[src/rtl/uart_tx_pkg.sv]
// Shared types and constants for the UART transmit scheduler: FSM states,
// frame phase flag and header byte construction.
package uart_tx_pkg;

    localparam int IDX_W = 4;
    localparam logic [7:0] HDR_BASE = 8'hA0;

    typedef enum logic [1:0] {
        ST_IDLE  = 2'd0,
        ST_START = 2'd1,
        ST_ACK   = 2'd2,
        ST_DONE  = 2'd3
    } state_e;

    typedef enum logic {
        PH_HDR  = 1'b0,
        PH_DATA = 1'b1
    } phase_e;

    function automatic logic [7:0] hdr_byte(input logic [IDX_W-1:0] ch);
        return HDR_BASE | {4'h0, ch};
    endfunction

endpackage

[src/rtl/uart_tx_scheduler_arbiter.sv]
// Combinational round-robin arbiter: grants the first requesting index
// strictly after i_last_grant, wrapping at NUM_REQ.
module rr_arbiter
    import uart_tx_pkg::*;
#(
    parameter int NUM_REQ = 4
) (
    input  logic [NUM_REQ-1:0] i_req,
    input  logic [IDX_W-1:0]   i_last_grant,
    output logic [NUM_REQ-1:0] o_grant,
    output logic [IDX_W-1:0]   o_grant_idx,
    output logic               o_any
);

    int w_best_dist;
    int w_dist;

    // Distance 0 is the slot right after the last grant, so the smallest
    // distance among requesters is the round-robin winner.
    always_comb begin
        w_best_dist = NUM_REQ;
        w_dist      = 0;
        o_grant_idx = '0;
        for (int i = 0; i < NUM_REQ; i++) begin
            w_dist = i - int'(i_last_grant) - 1;
            if (w_dist < 0) begin
                w_dist = w_dist + NUM_REQ;
            end
            if (i_req[i] && (w_dist < w_best_dist)) begin
                w_best_dist = w_dist;
                o_grant_idx = IDX_W'(i);
            end
        end
    end

    assign o_any = |i_req;

    generate
        for (genvar gi = 0; gi < NUM_REQ; gi++) begin : g_onehot
            assign o_grant[gi] = o_any && (o_grant_idx == IDX_W'(gi));
        end
    endgenerate

endmodule

[src/rtl/uart_tx_scheduler.sv]
// Shares one byte-level UART transmitter among up to 16 producers: per-requester
// slots, round-robin grant, and a header+data frame sequenced over start/busy.
module uart_tx_scheduler
    import uart_tx_pkg::*;
#(
    parameter int NUM_REQ     = 4,
    parameter bit HEADER_EN   = 1'b1,
    parameter int ACK_TIMEOUT = 16
) (
    input  logic                 clk,
    input  logic                 rst_n,
    input  logic [NUM_REQ-1:0]   req_pulse,
    input  logic [8*NUM_REQ-1:0] req_data,
    output logic [NUM_REQ-1:0]   req_drop,
    output logic                 tx_start,
    output logic [7:0]           tx_byte,
    input  logic                 tx_busy,
    output logic                 err_timeout,
    output logic                 sched_busy
);

    localparam int CNT_W = $clog2(ACK_TIMEOUT + 1);
    localparam logic [CNT_W-1:0] CNT_LAST = CNT_W'(ACK_TIMEOUT - 1);
    localparam logic [IDX_W-1:0] LAST_RST = IDX_W'(NUM_REQ - 1);

    state_e             r_state;
    state_e             w_state_next;
    phase_e             r_phase;
    logic [IDX_W-1:0]   r_last_grant;
    logic [IDX_W-1:0]   r_chan;
    logic [7:0]         r_shadow;
    logic [CNT_W-1:0]   r_tmo_cnt;
    logic               r_tx_start;
    logic [7:0]         r_tx_byte;
    logic               r_err_timeout;
    logic [NUM_REQ-1:0] r_req_drop;

    logic [NUM_REQ-1:0] w_pending;
    logic [NUM_REQ-1:0] w_gnt_oh;
    logic [NUM_REQ-1:0] w_clr;
    logic [NUM_REQ-1:0] w_drop;
    logic [IDX_W-1:0]   w_gnt_idx;
    logic               w_any;
    logic               w_grant_fire;
    logic [7:0]         w_slot [NUM_REQ];
    logic [7:0]         w_sel_data;
    logic               w_tx_start_next;
    logic [7:0]         w_tx_byte_next;
    logic               w_err_next;

    rr_arbiter #(
        .NUM_REQ(NUM_REQ)
    ) u_arb (
        .i_req        (w_pending),
        .i_last_grant (r_last_grant),
        .o_grant      (w_gnt_oh),
        .o_grant_idx  (w_gnt_idx),
        .o_any        (w_any)
    );

    assign w_grant_fire = (r_state == ST_IDLE) && w_any;

    // A strobe landing on the slot being granted re-arms it instead of
    // counting as an overwrite; the shadow register still takes the old byte.
    generate
        for (genvar gi = 0; gi < NUM_REQ; gi++) begin : g_slot
            logic [7:0] r_data;
            logic       r_pend;

            assign w_clr[gi]  = w_grant_fire && w_gnt_oh[gi];
            assign w_drop[gi] = req_pulse[gi] && r_pend && !w_clr[gi];
            assign w_pending[gi] = r_pend;
            assign w_slot[gi]    = r_data;

            always_ff @(posedge clk or negedge rst_n) begin
                if (!rst_n) begin
                    r_data <= '0;
                    r_pend <= 1'b0;
                end else if (req_pulse[gi]) begin
                    r_data <= req_data[8*gi +: 8];
                    r_pend <= 1'b1;
                end else if (w_clr[gi]) begin
                    r_pend <= 1'b0;
                end
            end
        end
    endgenerate

    always_comb begin
        w_sel_data = '0;
        for (int i = 0; i < NUM_REQ; i++) begin
            if (w_gnt_oh[i]) begin
                w_sel_data = w_sel_data | w_slot[i];
            end
        end
    end

    always_ff @(posedge clk or negedge rst_n) begin
        if (!rst_n) begin
            r_state       <= ST_IDLE;
            r_phase       <= PH_HDR;
            r_last_grant  <= LAST_RST;
            r_chan        <= '0;
            r_shadow      <= '0;
            r_tmo_cnt     <= '0;
            r_tx_start    <= 1'b0;
            r_tx_byte     <= '0;
            r_err_timeout <= 1'b0;
            r_req_drop    <= '0;
        end else begin
            r_state       <= w_state_next;
            r_tx_start    <= w_tx_start_next;
            r_tx_byte     <= w_tx_byte_next;
            r_err_timeout <= w_err_next;
            r_req_drop    <= w_drop;
            if (w_grant_fire) begin
                r_last_grant <= w_gnt_idx;
                r_chan       <= w_gnt_idx;
                r_shadow     <= w_sel_data;
                r_phase      <= HEADER_EN ? PH_HDR : PH_DATA;
            end else if ((r_state == ST_DONE) && !tx_busy && (r_phase == PH_HDR)) begin
                r_phase <= PH_DATA;
            end
            if (r_state == ST_ACK) begin
                r_tmo_cnt <= r_tmo_cnt + CNT_W'(1);
            end else begin
                r_tmo_cnt <= '0;
            end
        end
    end

    always_comb begin
        w_state_next = r_state;
        unique case (r_state)
            ST_IDLE:  if (w_any) w_state_next = ST_START;
            ST_START: if (!tx_busy) w_state_next = ST_ACK;
            ST_ACK: begin
                if (tx_busy) begin
                    w_state_next = ST_DONE;
                end else if (r_tmo_cnt == CNT_LAST) begin
                    w_state_next = ST_IDLE;
                end
            end
            ST_DONE: begin
                if (!tx_busy) begin
                    w_state_next = (r_phase == PH_HDR) ? ST_START : ST_IDLE;
                end
            end
            default:  w_state_next = ST_IDLE;
        endcase
    end

    // START also holds off while the transmitter is still finishing a byte
    // left over from an aborted frame, so a strobe never overlaps busy.
    always_comb begin
        w_tx_start_next = (r_state == ST_START) && !tx_busy;
        w_tx_byte_next  = r_tx_byte;
        if (w_tx_start_next) begin
            w_tx_byte_next = (r_phase == PH_HDR) ? hdr_byte(r_chan) : r_shadow;
        end
        w_err_next = (r_state == ST_ACK) && !tx_busy && (r_tmo_cnt == CNT_LAST);
    end

    assign tx_start    = r_tx_start;
    assign tx_byte     = r_tx_byte;
    assign err_timeout = r_err_timeout;
    assign req_drop    = r_req_drop;
    assign sched_busy  = (r_state != ST_IDLE);

endmodule

[config.mk]
export PLATFORM = ihp-sg13g2
export DESIGN_NAME = uart_tx_scheduler
export DESIGN_NICKNAME = d
export VERILOG_FILES = /design/src/rtl/uart_tx_pkg.sv /design/src/rtl/uart_tx_scheduler_arbiter.sv /design/src/rtl/uart_tx_scheduler.sv
export SDC_FILE = /design/constraint.sdc
export NUM_CORES = 1
export LEC_CHECK = 0
export BUFFER_PORTS_ARGS = -buffer_cell sg13g2_buf_4
export CAP_MARGIN = 25
export CORE_ASPECT_RATIO = 1.25
export CORE_MARGIN = 20
export CORE_UTILIZATION = 40
export DETAILED_ROUTE_END_ITERATION = 10
export PLACE_DENSITY_LB_ADDON = 0.15
export SLEW_MARGIN = 15
export SYNTH_ARGS = -nofsm -noshare
export SYNTH_HDL_FRONTEND = slang
export SYNTH_SLANG_ARGS = --single-unit
[constraint.sdc]
create_clock -name clk -period 2.7 [get_ports clk]
set_clock_uncertainty 0.2 [all_clocks]
set_input_delay 0.54 -clock clk [delete_from_list [all_inputs] [get_ports clk]]
set_output_delay 0.54 -clock clk [all_outputs]
set_load 0.01 [all_outputs]
After elaboration in Yosys (flattened, before gate mapping) --
Cells that the tools add are included.
Word-level totals: register bits 74, bits in latches 0, RAM bits 0, ROM bits 0, input port bits 39, output and inout port bits 15, memories 0
Operators by class: $add $sub $neg 13, $mul 0, div/mod/pow operators 0, order comparisons 8, equal/unequal tests 11, shift-type cells 0, multiplexer cells 33, bitwise gates (word level) 4, reduce and logical (&&, ||, !) cells 41
Operators with widths (count):
- $mux W32 | 7
- $add A32 B4 Y32 const B | 4
- $lt A32 B1 Y1 const B | 4
- $sub A32 B2 Y32 const B | 4
- $lt A32 B32 Y1 | 3
- $mux W8 | 5
- $lt A32 B4 Y1 const B | 1
- $logic_and A1 B1 Y1 | 26
- $or A8 B8 Y8 | 3
- $mux W2 | 7
- $mux W1 | 12
- $reduce_bool A2 Y1 | 6
- $sub A1 B4 Y5 const A | 2
- $sub A2 B4 Y5 const A | 2
- $eq A2 B2 Y1 const B | 4
- $pmux W2 S4 | 1
- $add A5 B1 Y5 const B | 1
- $eq A5 B4 Y1 const B | 1
- $logic_not A1 Y1 | 5
- $mux W5 | 1
- $eq A2 B1 Y1 const B | 2
- $logic_not A4 Y1 | 1
- $ne A2 B2 Y1 const B | 2
- $reduce_and A4 Y1 | 1
- other kinds (5) | 5

Logic depth before layout (Yosys ltp) --
Gate-level depths: netlist of the first run.
depth in word-level cells 25, mapped depth 8, depth with buffers taken out 5

Hierarchy --
Synthesis of the first run repeated with hierarchy kept, for this count alone.
Second synthesis, totals: cells, all modules 319, area, all modules 6422.3 um2
By module, submodules not included:
- uart_tx_scheduler | times used 1, cells each 228, area each 5455.3 um2, sequential area each 3527.2 um2
- rr_arbiter | times used 1, cells each 91, area each 967.0 um2, sequential area each 0.0 um2

Least setup slack after synthesis of the first run --
OpenSTA, ideal clock, no wires.
path type input port to flip-flop, start point input tx_busy, end point register r_state[1], library setup time 117 ps, data arrival time 986 ps, required time 2383 ps, setup slack 1397 ps, cell stages on the path 3, path through nor3_2 buf_1 nand2b_1
On the way: cells in the longest elaborated chain, start to end 2, elaborated cells between the ends (all ways) 6, classes of those cells eq/ne (3); mux (2); reduce/logical (1)
Ends and longest elaborated chain:
- start: declaration | RTL line uart_tx_scheduler.sv:17 | input logic tx_busy,
- $ne A3 B2 Y1 (no line), or another cell as far along
- $reduce_and A4 Y1 (no line) or $pmux W2 S4 (tied branches)
- end signal: assignment | RTL line uart_tx_scheduler.sv:111 | r_state <= w_state_next;
- end: declaration | RTL line uart_tx_scheduler.sv:26 | state_e r_state;
Parallel ways exist; a longest one is shown, timed or not. A chain may end at the register's enable or synchronous reset.

Worst setup path in the final report of the first run --
start point register r_state[1], end point output sched_busy
On the way: cells in the longest elaborated chain, start to end 1
Ends and longest elaborated chain:
- $reduce_bool A2 Y1 | RTL line uart_tx_scheduler.sv:168 | assign sched_busy = (r_state != ST_IDLE);
- end: declaration | RTL line uart_tx_scheduler.sv:19 | output logic sched_busy
No other way between the ends.

==> summary.txt, run 1 <==
Run
  • Max-capacitance violation count: 0

Clock tree
  • CTS tree: built
  • Worst skew pair latency: 330 ps
  • CTS Buf Count: 17
  • Postcts setup bufs: 0
  • Max Root-Sink Buffers: 2
  • # hold bufs at CTS: 0
  • CTS H-tree lvls: 4
  • Clock transition at the registers of the reported paths: 30 ps
  • Clock sink total: 70
  • Root cell of the clock tree: buf_4
  • Resized Gates After CTS: 0

Synthesis
  • Synth cell types: 28
  • Top-count cell post-synth: dfrbpq_1
  • Share of the synthesized area in the top cell type: 61.9%
  • Most instantiated cells after synthesis: 70 x dfrbpq_1, 33 x mux2_1, 25 x nor2_1
  • #FFs+latches synth: 70
  • Post-Synthesis Cell Area: 0.00554 sq mm
  • Yosys Warn Count: 1
  • Sequential share of the synthesized area: 61.9%
  • Avg Cell Area, Syn: 20.8 sq um
  • Cell accounting for the most synthesized area: dfrbpq_1
  • Syn Nets: 305
  • Cell count after synthesis: 266
  • Ranking of synthesized cells by area: dfrbpq_1 62%, mux2_1 11%, nor2_1 3.3%
  • Ys flop type: dfrbpq_1

Global routing
  • Pin count of the biggest net entering global routing: 17
  • GR Overflow Total: 0
  • Vias in the first global route: 2,327
  • Total GRT Usage: 5.52%
  • Initial antenna violation count: 0
  • First-pass GRT wire length: 14.8 mm

STA
  • Setup TNS: 0 ps
  • Worst relative slew slack: 82.0%
  • Post-route clock period utilization: 60.8%
  • Final setup violation count: 0
  • Tmin final: 1640 ps
  • Max-fanout violation count: 1
  • RSZ-0062 raised after global routing: false
  • Final hold vios: 0
  • Worst-Margin Slew: 452 ps
  • Fmax: 0.609 GHz
  • Final Max Slew Viols: 0

Run status
  • Status: finished, violations left
  • Failing checks: max-fanout violations

Finish
  • Design area: 0.00676 sq mm
  • N_diodes: 0
  • Final net count: 384
  • Area Overhead vs Synth: 21.9%
  • Fraction of layout cells with a size suffix above 1: 22.1%

Die
  • Row count: 34
  • Core area: 0.0135 sq mm
  • DIE AREA: 0.0249 sq mm
  • Starting Density: 41.0%
  • Die W: 145 um
  • Die height: 172 um
  • I/O Pins: 54
  • Taps Inserted: 0

Drt
  • WL Metal3: 4.00 mm
  • Residual DRC: 0
  • Avg Vias per Cell: 5.87
  • Number of nets with antenna violations after routing: 0
  • Routed via count: 2,071
  • Metal4 WL post-DR: 88 um
  • DRT iter0 DRCs: 53
  • Metal2 WL: 5.35 mm
  • 1st-pass router iterations: 4
  • WL/cell: 26.7 um
  • Drt total wl: 9.44 mm

Setup path
  • Kind of critical path: reg -> out
  • Crit path max fanout: 6
  • Worst setup EP type: primary output
  • Startpoint class of the critical path: register
  • Cell count of the worst reg-to-reg path: 6
  • Worst Path Required: 1960 ps
  • Crit path arrival time: 900 ps

Place
  • Post-DP HPWL: 7.53 mm
  • Area after DPL: 0.00631 sq mm
  • PortBufs: 53
  • Placer Congestion: 0.516

Power
  • Peak VDD IR: 0.00430 V
  • Cell area power density: 483 mW/mm^2
  • Leak: 464 nW

Hold path
  • Hold depth: 2
  • Type of the most critical hold path: reg -> reg
[worst max-delay path: stages, from the launching register on]
cell and delay [ps]:
dfrbpq_1 240, or2_1 200, buf_4 140
[cell usage in the layout, fill, tap and decap left out, types with 4 or more instances in the layout]
| cell | synthesis | final |
|---|---|---|
| dfrbpq_1 | 70 | 70 |
| buf_4 | 2 | 54 |
| mux2_1 | 33 | 33 |
| inv_1 | 17 | 27 |
| nor2_1 | 25 | 25 |
| buf_1 | 7 | 20 |
| nand2_1 | 19 | 19 |
| a21oi_1 | 16 | 16 |
| buf_8 | 2 | 16 |
| o21ai_1 | 14 | 14 |
| a221oi_1 | 10 | 10 |
| a22oi_1 | 8 | 8 |
| nor2b_1 | 7 | 7 |
| nand3_1 | 6 | 6 |
| nor3_2 | 4 | 4 |
[routing by layer]
layer / GRT usage [%] / part of all wire [%]
Metal2: 14.4 / 57
Metal3: 8.47 / 42
Metal5: 0 / 0
Metal4: 0 / 0.93
[state kept, by name, summed over array words and instances (netlist names)]
| name | count |
|---|---|
| r_tmo_cnt | 5 |
| tx_start | 1 |
| tx_byte | 8 |
| r_chan | 2 |
| r_shadow | 8 |
| r_last_grant | 2 |
| err_timeout | 1 |
| g_slot.r_data | 32 |
| r_state | 2 |
| r_phase | 1 |
| g_slot.r_pend | 4 |
| req_drop | 4 |
[path summary, 6_finish.rpt]
kind	start	endpoint	slack, ps
hold reg to reg	r_shadow[3]	tx_byte[3]	100
setup / recovery	r_state[1]	sched_busy	1060
max in group asynchronous	rst_n	g_slot[3].r_data[3]	1420
min in group asynchronous	rst_n	g_slot[1].r_data[5]	220
hold / removal	r_shadow[3]	tx_byte[3]	100
setup reg to reg	g_slot[3].r_pend	r_last_grant[0]	1110
[where the power goes]
part | total, mW | internal, mW | switching, mW
Clock | 0.736 | 0.456 | 0.279
Combinational | 0.681 | 0.327 | 0.354
Sequential | 1.85 | 1.73 | 0.117
[cell type report]
cell class | instances | area [sq um]
clock buffer | 17 | 392
clock inverter | 10 | 54.4
fill | 778 | 6750
inverter | 18 | 99.8
multi-input combinational | 163 | 1850
sequential | 70 | 3430
timing repair buffer | 75 | 933
[cells by family (layout without fill, tap and decap cells)]
kind of cell    count (synthesis)  in the layout  share of synthesized area [%]
mux                            33             33                           10.8
flops                          70             70                           61.9
compound gates                 51             51                           9.78
simple gates                   75             75                           11.8
xor+xnor                        4              4                           1.05
buf+inv                        33            120                           4.75
[metrics by stage]
stage          util [%]  total power [mW]  setup WS, ps  hold WS [ps]  instances
5_1_grt            50.0              3.44           962           106        353
4_1_cts            50.0              3.30          1020           101        353
3_5_place_dp       46.7              2.55          1060          89.3        326
6_report           50.0              3.27          1060          96.3        353
2_1_floorplan         -              2.30          1400          65.5        266
3_3_place_gp       46.7              2.55          1080          83.1        326
Note: power is estimated with default switching activity, not from simulation.
==> run 2: changes to the inputs <==
ABC_AREA = 1   (was default)
clock period = 1.5 ns   (was 2.7 ns; I/O delays follow)
==> run 2 against run 1 <==
  * The flow still finishes with violations (max-fanout violations)
  * Via count increased by 19%
  * Setup slack got worse by 930 ps
  * Combinational power increased to 2.7 times the previous value
  * Sequential share of layout area decreased by 8.3 points
  * Synthesized area increased by 7.2%
  * Clock power increased by 79%
  * Power increased by 99%
  * Critical endpoint is now r_shadow[2]
  * Largest cell class unchanged
==> summary.txt, run 2 <==
Setup path
  • Crit path arrival time: 1390 ps
  • Crit path cell chain: nor2_1 -> inv_1 -> nor2_2 -> buf_2 -> nand2_1 -> nor2_2 -> nand2_2 -> nor2b_2 -> nor2b_2
  • Crit path max fanout: 8
  • CP Depth: 9
  • CP max stage cell: dfrbpq_1
  • Cell count of the worst reg-to-reg path: 9
  • Startpoint class of the critical path: register
  • Buffer and inverter count on the worst path: 2
  • Worst setup EP type: register
  • CP max stage delay: 220 ps
  • Worst Path Required: 1520 ps
  • Top delay family on crit path: simple AND/OR/NAND/NOR gates
  • Kind of critical path: reg -> reg

Run status
  • Status: finished, violations left
  • Failing checks: max-fanout violations

Place
  • Post-DP HPWL: 8.22 mm
  • DP Worst Slack: 99.7 ps
  • Area after DPL: 0.00685 sq mm
  • PortBufs: 53
  • Placer Congestion: 0.496

Drt
  • Routed via count: 2,465
  • Drt total wl: 10.8 mm
  • Avg Vias per Cell: 5.42
  • WL/cell: 23.7 um
  • Metal2 WL: 6.24 mm
  • WL Metal3: 4.40 mm
  • 1st-pass router iterations: 6
  • Number of nets with antenna violations after routing: 0
  • Top routing layer used: Metal4
  • Metal4 WL post-DR: 131 um
  • DRT iter0 DRCs: 148
  • Residual DRC: 0

STA
  • Final Max Slew Viols: 0
  • RSZ-0062 raised after global routing: false
  • Final hold vios: 0
  • Fmax: 0.730 GHz
  • Setup TNS: 0 ps
  • Fin Hold WS: 66.9 ps
  • Post-route clock period utilization: 91.3%
  • Worst-Margin Slew: 222 ps
  • Final setup violation count: 0
  • Final worst slack: 130 ps
  • Worst relative slew slack: 91.2%
  • Max-fanout violation count: 1
  • Tmin final: 1370 ps

Synthesis
  • Cell accounting for the most synthesized area: dfrbpq_1
  • Share of the synthesized area in the top cell type: 57.7%
  • Cell count after synthesis: 310
  • Avg Cell Area, Syn: 19.2 sq um
  • Ys flop type: dfrbpq_1
  • Yosys Warn Count: 1
  • Most instantiated cells after synthesis: 70 x dfrbpq_1, 34 x mux2_1, 26 x inv_1, 26 x nor2b_2, 25 x nand2_1
  • Post-Synthesis Cell Area: 0.00594 sq mm
  • Ranking of synthesized cells by area: dfrbpq_1 58%, mux2_1 10%, nor2b_2 5.6%
  • Syn Nets: 349
  • #FFs+latches synth: 70
  • Top-count cell post-synth: dfrbpq_1
  • Sequential share of the synthesized area: 57.7%
  • Synth cell types: 25

Finish
  • Most frequent cells in the layout: 70 x dfrbpq_1, 57 x buf_4, 48 x dlygate4sd3_1
  • Util after Layout: 56.3%
  • Largest Register: g_slot.r_data
  • N_diodes: 0
  • Final net count: 486
  • Area Overhead vs Synth: 35.9%
  • Fraction of layout cells with a size suffix above 1: 30.8%
  • Design area: 0.00808 sq mm
  • Most common cell after layout, fill and taps aside: dfrbpq_1
  • Largest register FFs: 32

Clock tree
  • Clock transition at the registers of the reported paths: 30 ps
  • Worst skew pair latency: 330 ps
  • Clock sink total: 70
  • Resized Gates After CTS: 0
  • CTS H-tree lvls: 4
  • Max Root-Sink Buffers: 2
  • CTS tree: built
  • Root cell of the clock tree: buf_4
  • CTS Buf Count: 17

Die
  • I/O Pins: 54
  • Taps Inserted: 0
  • Core area: 0.0144 sq mm
  • Starting Density: 41.4%
  • DIE AREA: 0.0263 sq mm
  • Die W: 149 um
  • Die height: 176 um
  • Row count: 35

Power
  • Peak VDD IR: 0.0117 V
  • Seq pwr share: 50.9%
  • Comb power frac: 28.7%
  • P_int: 4.89 mW
  • Sw frac: 24.6%
  • Clock power share: 20.4%
  • Leak: 460 nW
  • Cell area power density: 804 mW/mm^2
  • Switching power: 1.60 mW

Hold path
  • Type of the most critical hold path: reg -> reg
  • Hold depth: 1

Global routing
  • Initial antenna violation count: 0
  • Total GRT Usage: 5.92%
  • Vias in the first global route: 2,647
  • GR Overflow Total: 0
  • First-pass GRT wire length: 16.8 mm
  • Pin count of the biggest net entering global routing: 17

Run
  • Max-capacitance violation count: 0
[run 2: cell types whose count changed in the layout (fill, tap and decap cells not counted), moves of 10 or more]
cell,previous run,this run
a21oi_1,16,3
nor2_1,25,10
nor2_2,0,15
dlygate4sd3_1,0,48
nand3_1,6,16
a221oi_1,10,0
nor2b_2,1,26
nand2_2,0,15
[run 2: kinds of logic (layout without fill, tap and decap cells)]
group / after synthesis / count (layout) / share of synthesized area [%]
buf+inv: 41 / 186 / 4.67
simple gates: 140 / 140 / 23.3
flops: 70 / 70 / 57.7
mux: 34 / 34 / 10.4
compound gates: 25 / 25 / 3.94
[run 2: what timing repair did]
action | in CTS | in global routing
hold buffers | 48 | 0
endpoints found under the hold margin | 39 | 0
setup buffers | 0 | 0
endpoints found under the setup margin | 0 | 1
[run 2: layer usage]
layer   vias to the layer above  global-route usage, %
Metal4                        0                      0
Metal1                     1356                      -
Metal3                       23                   8.68
Metal5                        -                      0
Metal2                     1086                   15.8
[run 2: power groups by stage]
stage / clock network [mW] / logic, mW / registers (mW)
2_1_floorplan: 0 / 1.24 / 3.30
3_3_place_gp: 0 / 1.77 / 3.34
3_5_place_dp: 0 / 1.78 / 3.34
4_1_cts: 1.36 / 1.89 / 3.32
5_1_grt: 1.44 / 2.04 / 3.35
6_report: 1.32 / 1.86 / 3.31
[run 2: area by class of cell]
cell class | instances | area, sq um
clock buffer | 17 | 392
clock inverter | 10 | 54.4
fill | 755 | 6270
inverter | 30 | 178
multi-input combinational | 199 | 2240
sequential | 70 | 3430
timing repair buffer | 129 | 1790
[run 2: path summary, 6_finish.rpt]
| kind | startpoint | to | slack (ps) |
|---|---|---|---|
| max in group asynchronous | rst_n | req_drop[3] | 350 |
| setup reg to reg | r_state[0] | r_shadow[2] | 130 |
| setup / recovery | r_state[0] | r_shadow[2] | 130 |
| hold / removal | r_tmo_cnt[0] | r_tmo_cnt[0] | 70 |
| min in group asynchronous | rst_n | tx_byte[6] | 350 |
| hold reg to reg | r_tmo_cnt[0] | r_tmo_cnt[0] | 70 |
[run 2: through the flow]
step | instances | power, mW
after detailed placement | 381 | 5.12
after global routing | 455 | 6.84
after global placement | 381 | 5.11
final | 455 | 6.49
after floorplan | 310 | 4.54
after CTS | 456 | 6.56
==> run 3: changes to the inputs <==
CORE_UTILIZATION = 52   (was 40)
SYNTH_HIERARCHICAL = 1   (was default)
==> run 3 against run 2 <==
  * Sequential power rose by 6.0%
  * Critical path depth rose by 15
  * Register-to-register slack got worse by 740 ps
  * Global-route usage rose by 2.5 points
  * The flow finishes with violations (max-fanout violations, negative setup slack)
  * Combinational power rose by 140%
  * Core utilization rose by 20 points
==> summary.txt, run 3 <==
Run status
  • Status: finished, violations left
  • Failing checks: max-fanout violations, negative setup slack

Synthesis
  • Top-count cell post-synth: dfrbpq_1
  • Sequential share of the synthesized area: 54.9%
  • Most instantiated cells after synthesis: 72 x dfrbpq_1, 63 x nand2_1, 41 x inv_1
  • Ys flop type: dfrbpq_1
  • Avg Cell Area, Syn: 17.5 sq um
  • Cell accounting for the most synthesized area: dfrbpq_1
  • Cell count after synthesis: 367
  • Synth cell types: 27
  • Yosys Warn Count: 4
  • Share of the synthesized area in the top cell type: 54.9%
  • #FFs+latches synth: 72
  • Ranking of synthesized cells by area: dfrbpq_1 55%, mux2_1 10%, nand2_1 7.1%
  • Post-Synthesis Cell Area: 0.00642 sq mm

Clock tree
  • Max Root-Sink Buffers: 2
  • Clock sink total: 72
  • CTS tree: built
  • CTS H-tree lvls: 4
  • Clock transition at the registers of the reported paths: 30 ps
  • Root cell of the clock tree: buf_4
  • CTS Buf Count: 17
  • Worst skew pair latency: 340 ps

Global routing
  • Vias in the first global route: 3,150
  • Initial antenna violation count: 0
  • First-pass GRT wire length: 21.2 mm
  • Total GRT Usage: 8.47%
  • Pin count of the biggest net entering global routing: 17
  • GR Overflow Total: 0

Power
  • Leak: 266 nW
  • Cell area power density: 1030 mW/mm^2
  • Peak VDD IR: 0.0140 V

Die
  • Starting Density: 53.7%
  • Die W: 139 um
  • Taps Inserted: 0
  • Core area: 0.0120 sq mm
  • DIE AREA: 0.0229 sq mm
  • Die height: 164 um
  • I/O Pins: 54
  • Row count: 32

Setup path
  • Worst setup EP type: register
  • Crit path max fanout: 5
  • Crit path cell chain: inv_4 -> nor2_2 -> nor2_2 -> nor2_1 -> nand2_2 -> nand2_1 -> nor2_2 -> a21oi_1 -> nand2_2 -> nand2_2 -> nand2_2 -> o21ai_1 -> nand2_1 -> nand2_1 -> nand2_2 -> nand2_2 -> nand2_2 -> nand2_2 -> nor2b_2 -> buf_8 -> nand2_2 -> nand2_2 -> a221oi_1 -> a21oi_2
  • Startpoint class of the critical path: register
  • Kind of critical path: reg -> reg
  • Worst Path Required: 1510 ps
  • Crit path arrival time: 2120 ps
  • CP max stage delay: 190 ps
  • CP max stage cell: dfrbpq_2
  • Dominant cell type by count on the critical path: nand2_2

Finish
  • Design area: 0.00917 sq mm
  • Most common cell after layout, fill and taps aside: buf_1
  • Largest register FFs: 32
  • Area Overhead vs Synth: 42.9%
  • Most frequent cells in the layout: 83 x buf_1, 69 x dfrbpq_1, 55 x buf_4
  • Final net count: 603
  • Fraction of layout cells with a size suffix above 1: 27.6%
  • Largest Register: g_slot.r_data
  • N_diodes: 0

STA
  • Final Max Slew Viols: 0
  • Max-fanout violation count: 1
  • RSZ-0062 raised after global routing: true
  • Final setup violation count: 20
  • Fmax: 0.474 GHz
  • Final worst slack: -610 ps
  • Worst-Margin Slew: 232 ps
  • Final hold vios: 0
  • Fin Hold WS: 75.3 ps
  • Tmin final: 2110 ps
  • Post-route clock period utilization: 141%
  • Worst relative slew slack: 90.8%

Drt
  • Drt total wl: 13.6 mm
  • DRT iter0 DRCs: 207
  • Avg Vias per Cell: 5.49
  • Number of nets with antenna violations after routing: 0
  • Routed via count: 3,167
  • 1st-pass router iterations: 4
  • Residual DRC: 0
  • WL/cell: 23.5 um

Place
  • Post-DP HPWL: 9.30 mm
  • PortBufs: 53
  • Placer Congestion: 0.520
  • Area after DPL: 0.00772 sq mm

Hold path
  • Type of the most critical hold path: reg -> reg

Run
  • Max-capacitance violation count: 0
[run 3: changes by cell type in the layout (fill, tap and decap cells not counted), sizes merged, moves of 8 or more]
cell,change
inv,+13
nor2b,-20
nand4,-8
buf,+70
a221oi,+8
nand2,+36
a21oi,+19
[run 3: metal layers]
| layer | wire [um] | global-route usage, % |
|---|---|---|
| Metal5 | 0 | 0 |
| Metal4 | 363 | 0.167 |
| Metal3 | 5020 | 10.8 |
| Metal2 | 8180 | 24.9 |
[run 3: final cells by class]
cell class / instances / area [sq um]
Clock buffer: 24 / 443
Clock inverter: 8 / 43.5
Fill cell: 456 / 2790
Inverter: 45 / 267
Multi-Input combinational cell: 235 / 2570
Sequential cell: 72 / 3530
Tie cell: 2 / 14.5
Timing Repair Buffer: 191 / 2300
[run 3: where the power goes]
| group | internal, mW | switching [mW] |
|---|---|---|
| registers | 3.30 | 0.206 |
| logic | 2.18 | 2.33 |
| clock network | 0.872 | 0.554 |
[run 3: worst max-delay path: cells and delay by family, from the launching register on]
family,cells,cell delay (ps)
buffers and inverters,2,120
and+or+nand+nor,18,1090
DFF,1,190
AOI/OAI and AO/OA,4,410
[run 3: worst paths after layout]
kind	start	end	slack, ps	depth (start not counted)
hold / removal	r_tmo_cnt[0]	r_tmo_cnt[0]	80	1
max in group asynchronous	rst_n	r_tmo_cnt[3]	350	4
setup reg to reg	r_last_grant[1]	r_shadow[6]	-610	24
hold reg to reg	r_tmo_cnt[0]	r_tmo_cnt[0]	80	1
min in group asynchronous	rst_n	r_shadow[2]	380	2
setup / recovery	r_last_grant[1]	r_shadow[6]	-610	24
[run 3: kinds of logic after synthesis]
logic type	count (synthesis)	share of synthesized area (%)
compound gates	55	9.07
mux	36	10.2
flops	72	54.9
other cells	1	0.113
simple gates	143	19.2
buf+inv	59	6.33
xor+xnor	1	0.226
[run 3: metrics by stage]
| stage | std cells | TNS, ps | utilization [%] | total power [mW] | setup WS [ps] |
|---|---|---|---|---|---|
| 4_1_cts | 574 | -9970 | 76.3 | 9.27 | -578 |
| 6_report | 577 | -10340 | 76.7 | 9.44 | -610 |
| 2_1_floorplan | 368 | -6990 | - | 6.25 | -455 |
| 5_1_grt | 577 | -13890 | 76.7 | 10.0 | -796 |
| 3_5_place_dp | 486 | -9830 | 64.6 | 7.38 | -629 |
| 3_3_place_gp | 486 | -9030 | 64.6 | 7.30 | -572 |
[run 3: repair_timing]
action	in CTS	in global routing
setup buffers	11	5
hold endpoints to repair	37	2
pin swaps	12	13
gates resized for setup	17	6
gates cloned	0	0
endpoints found under the setup margin	20	20
hold buffers	46	1
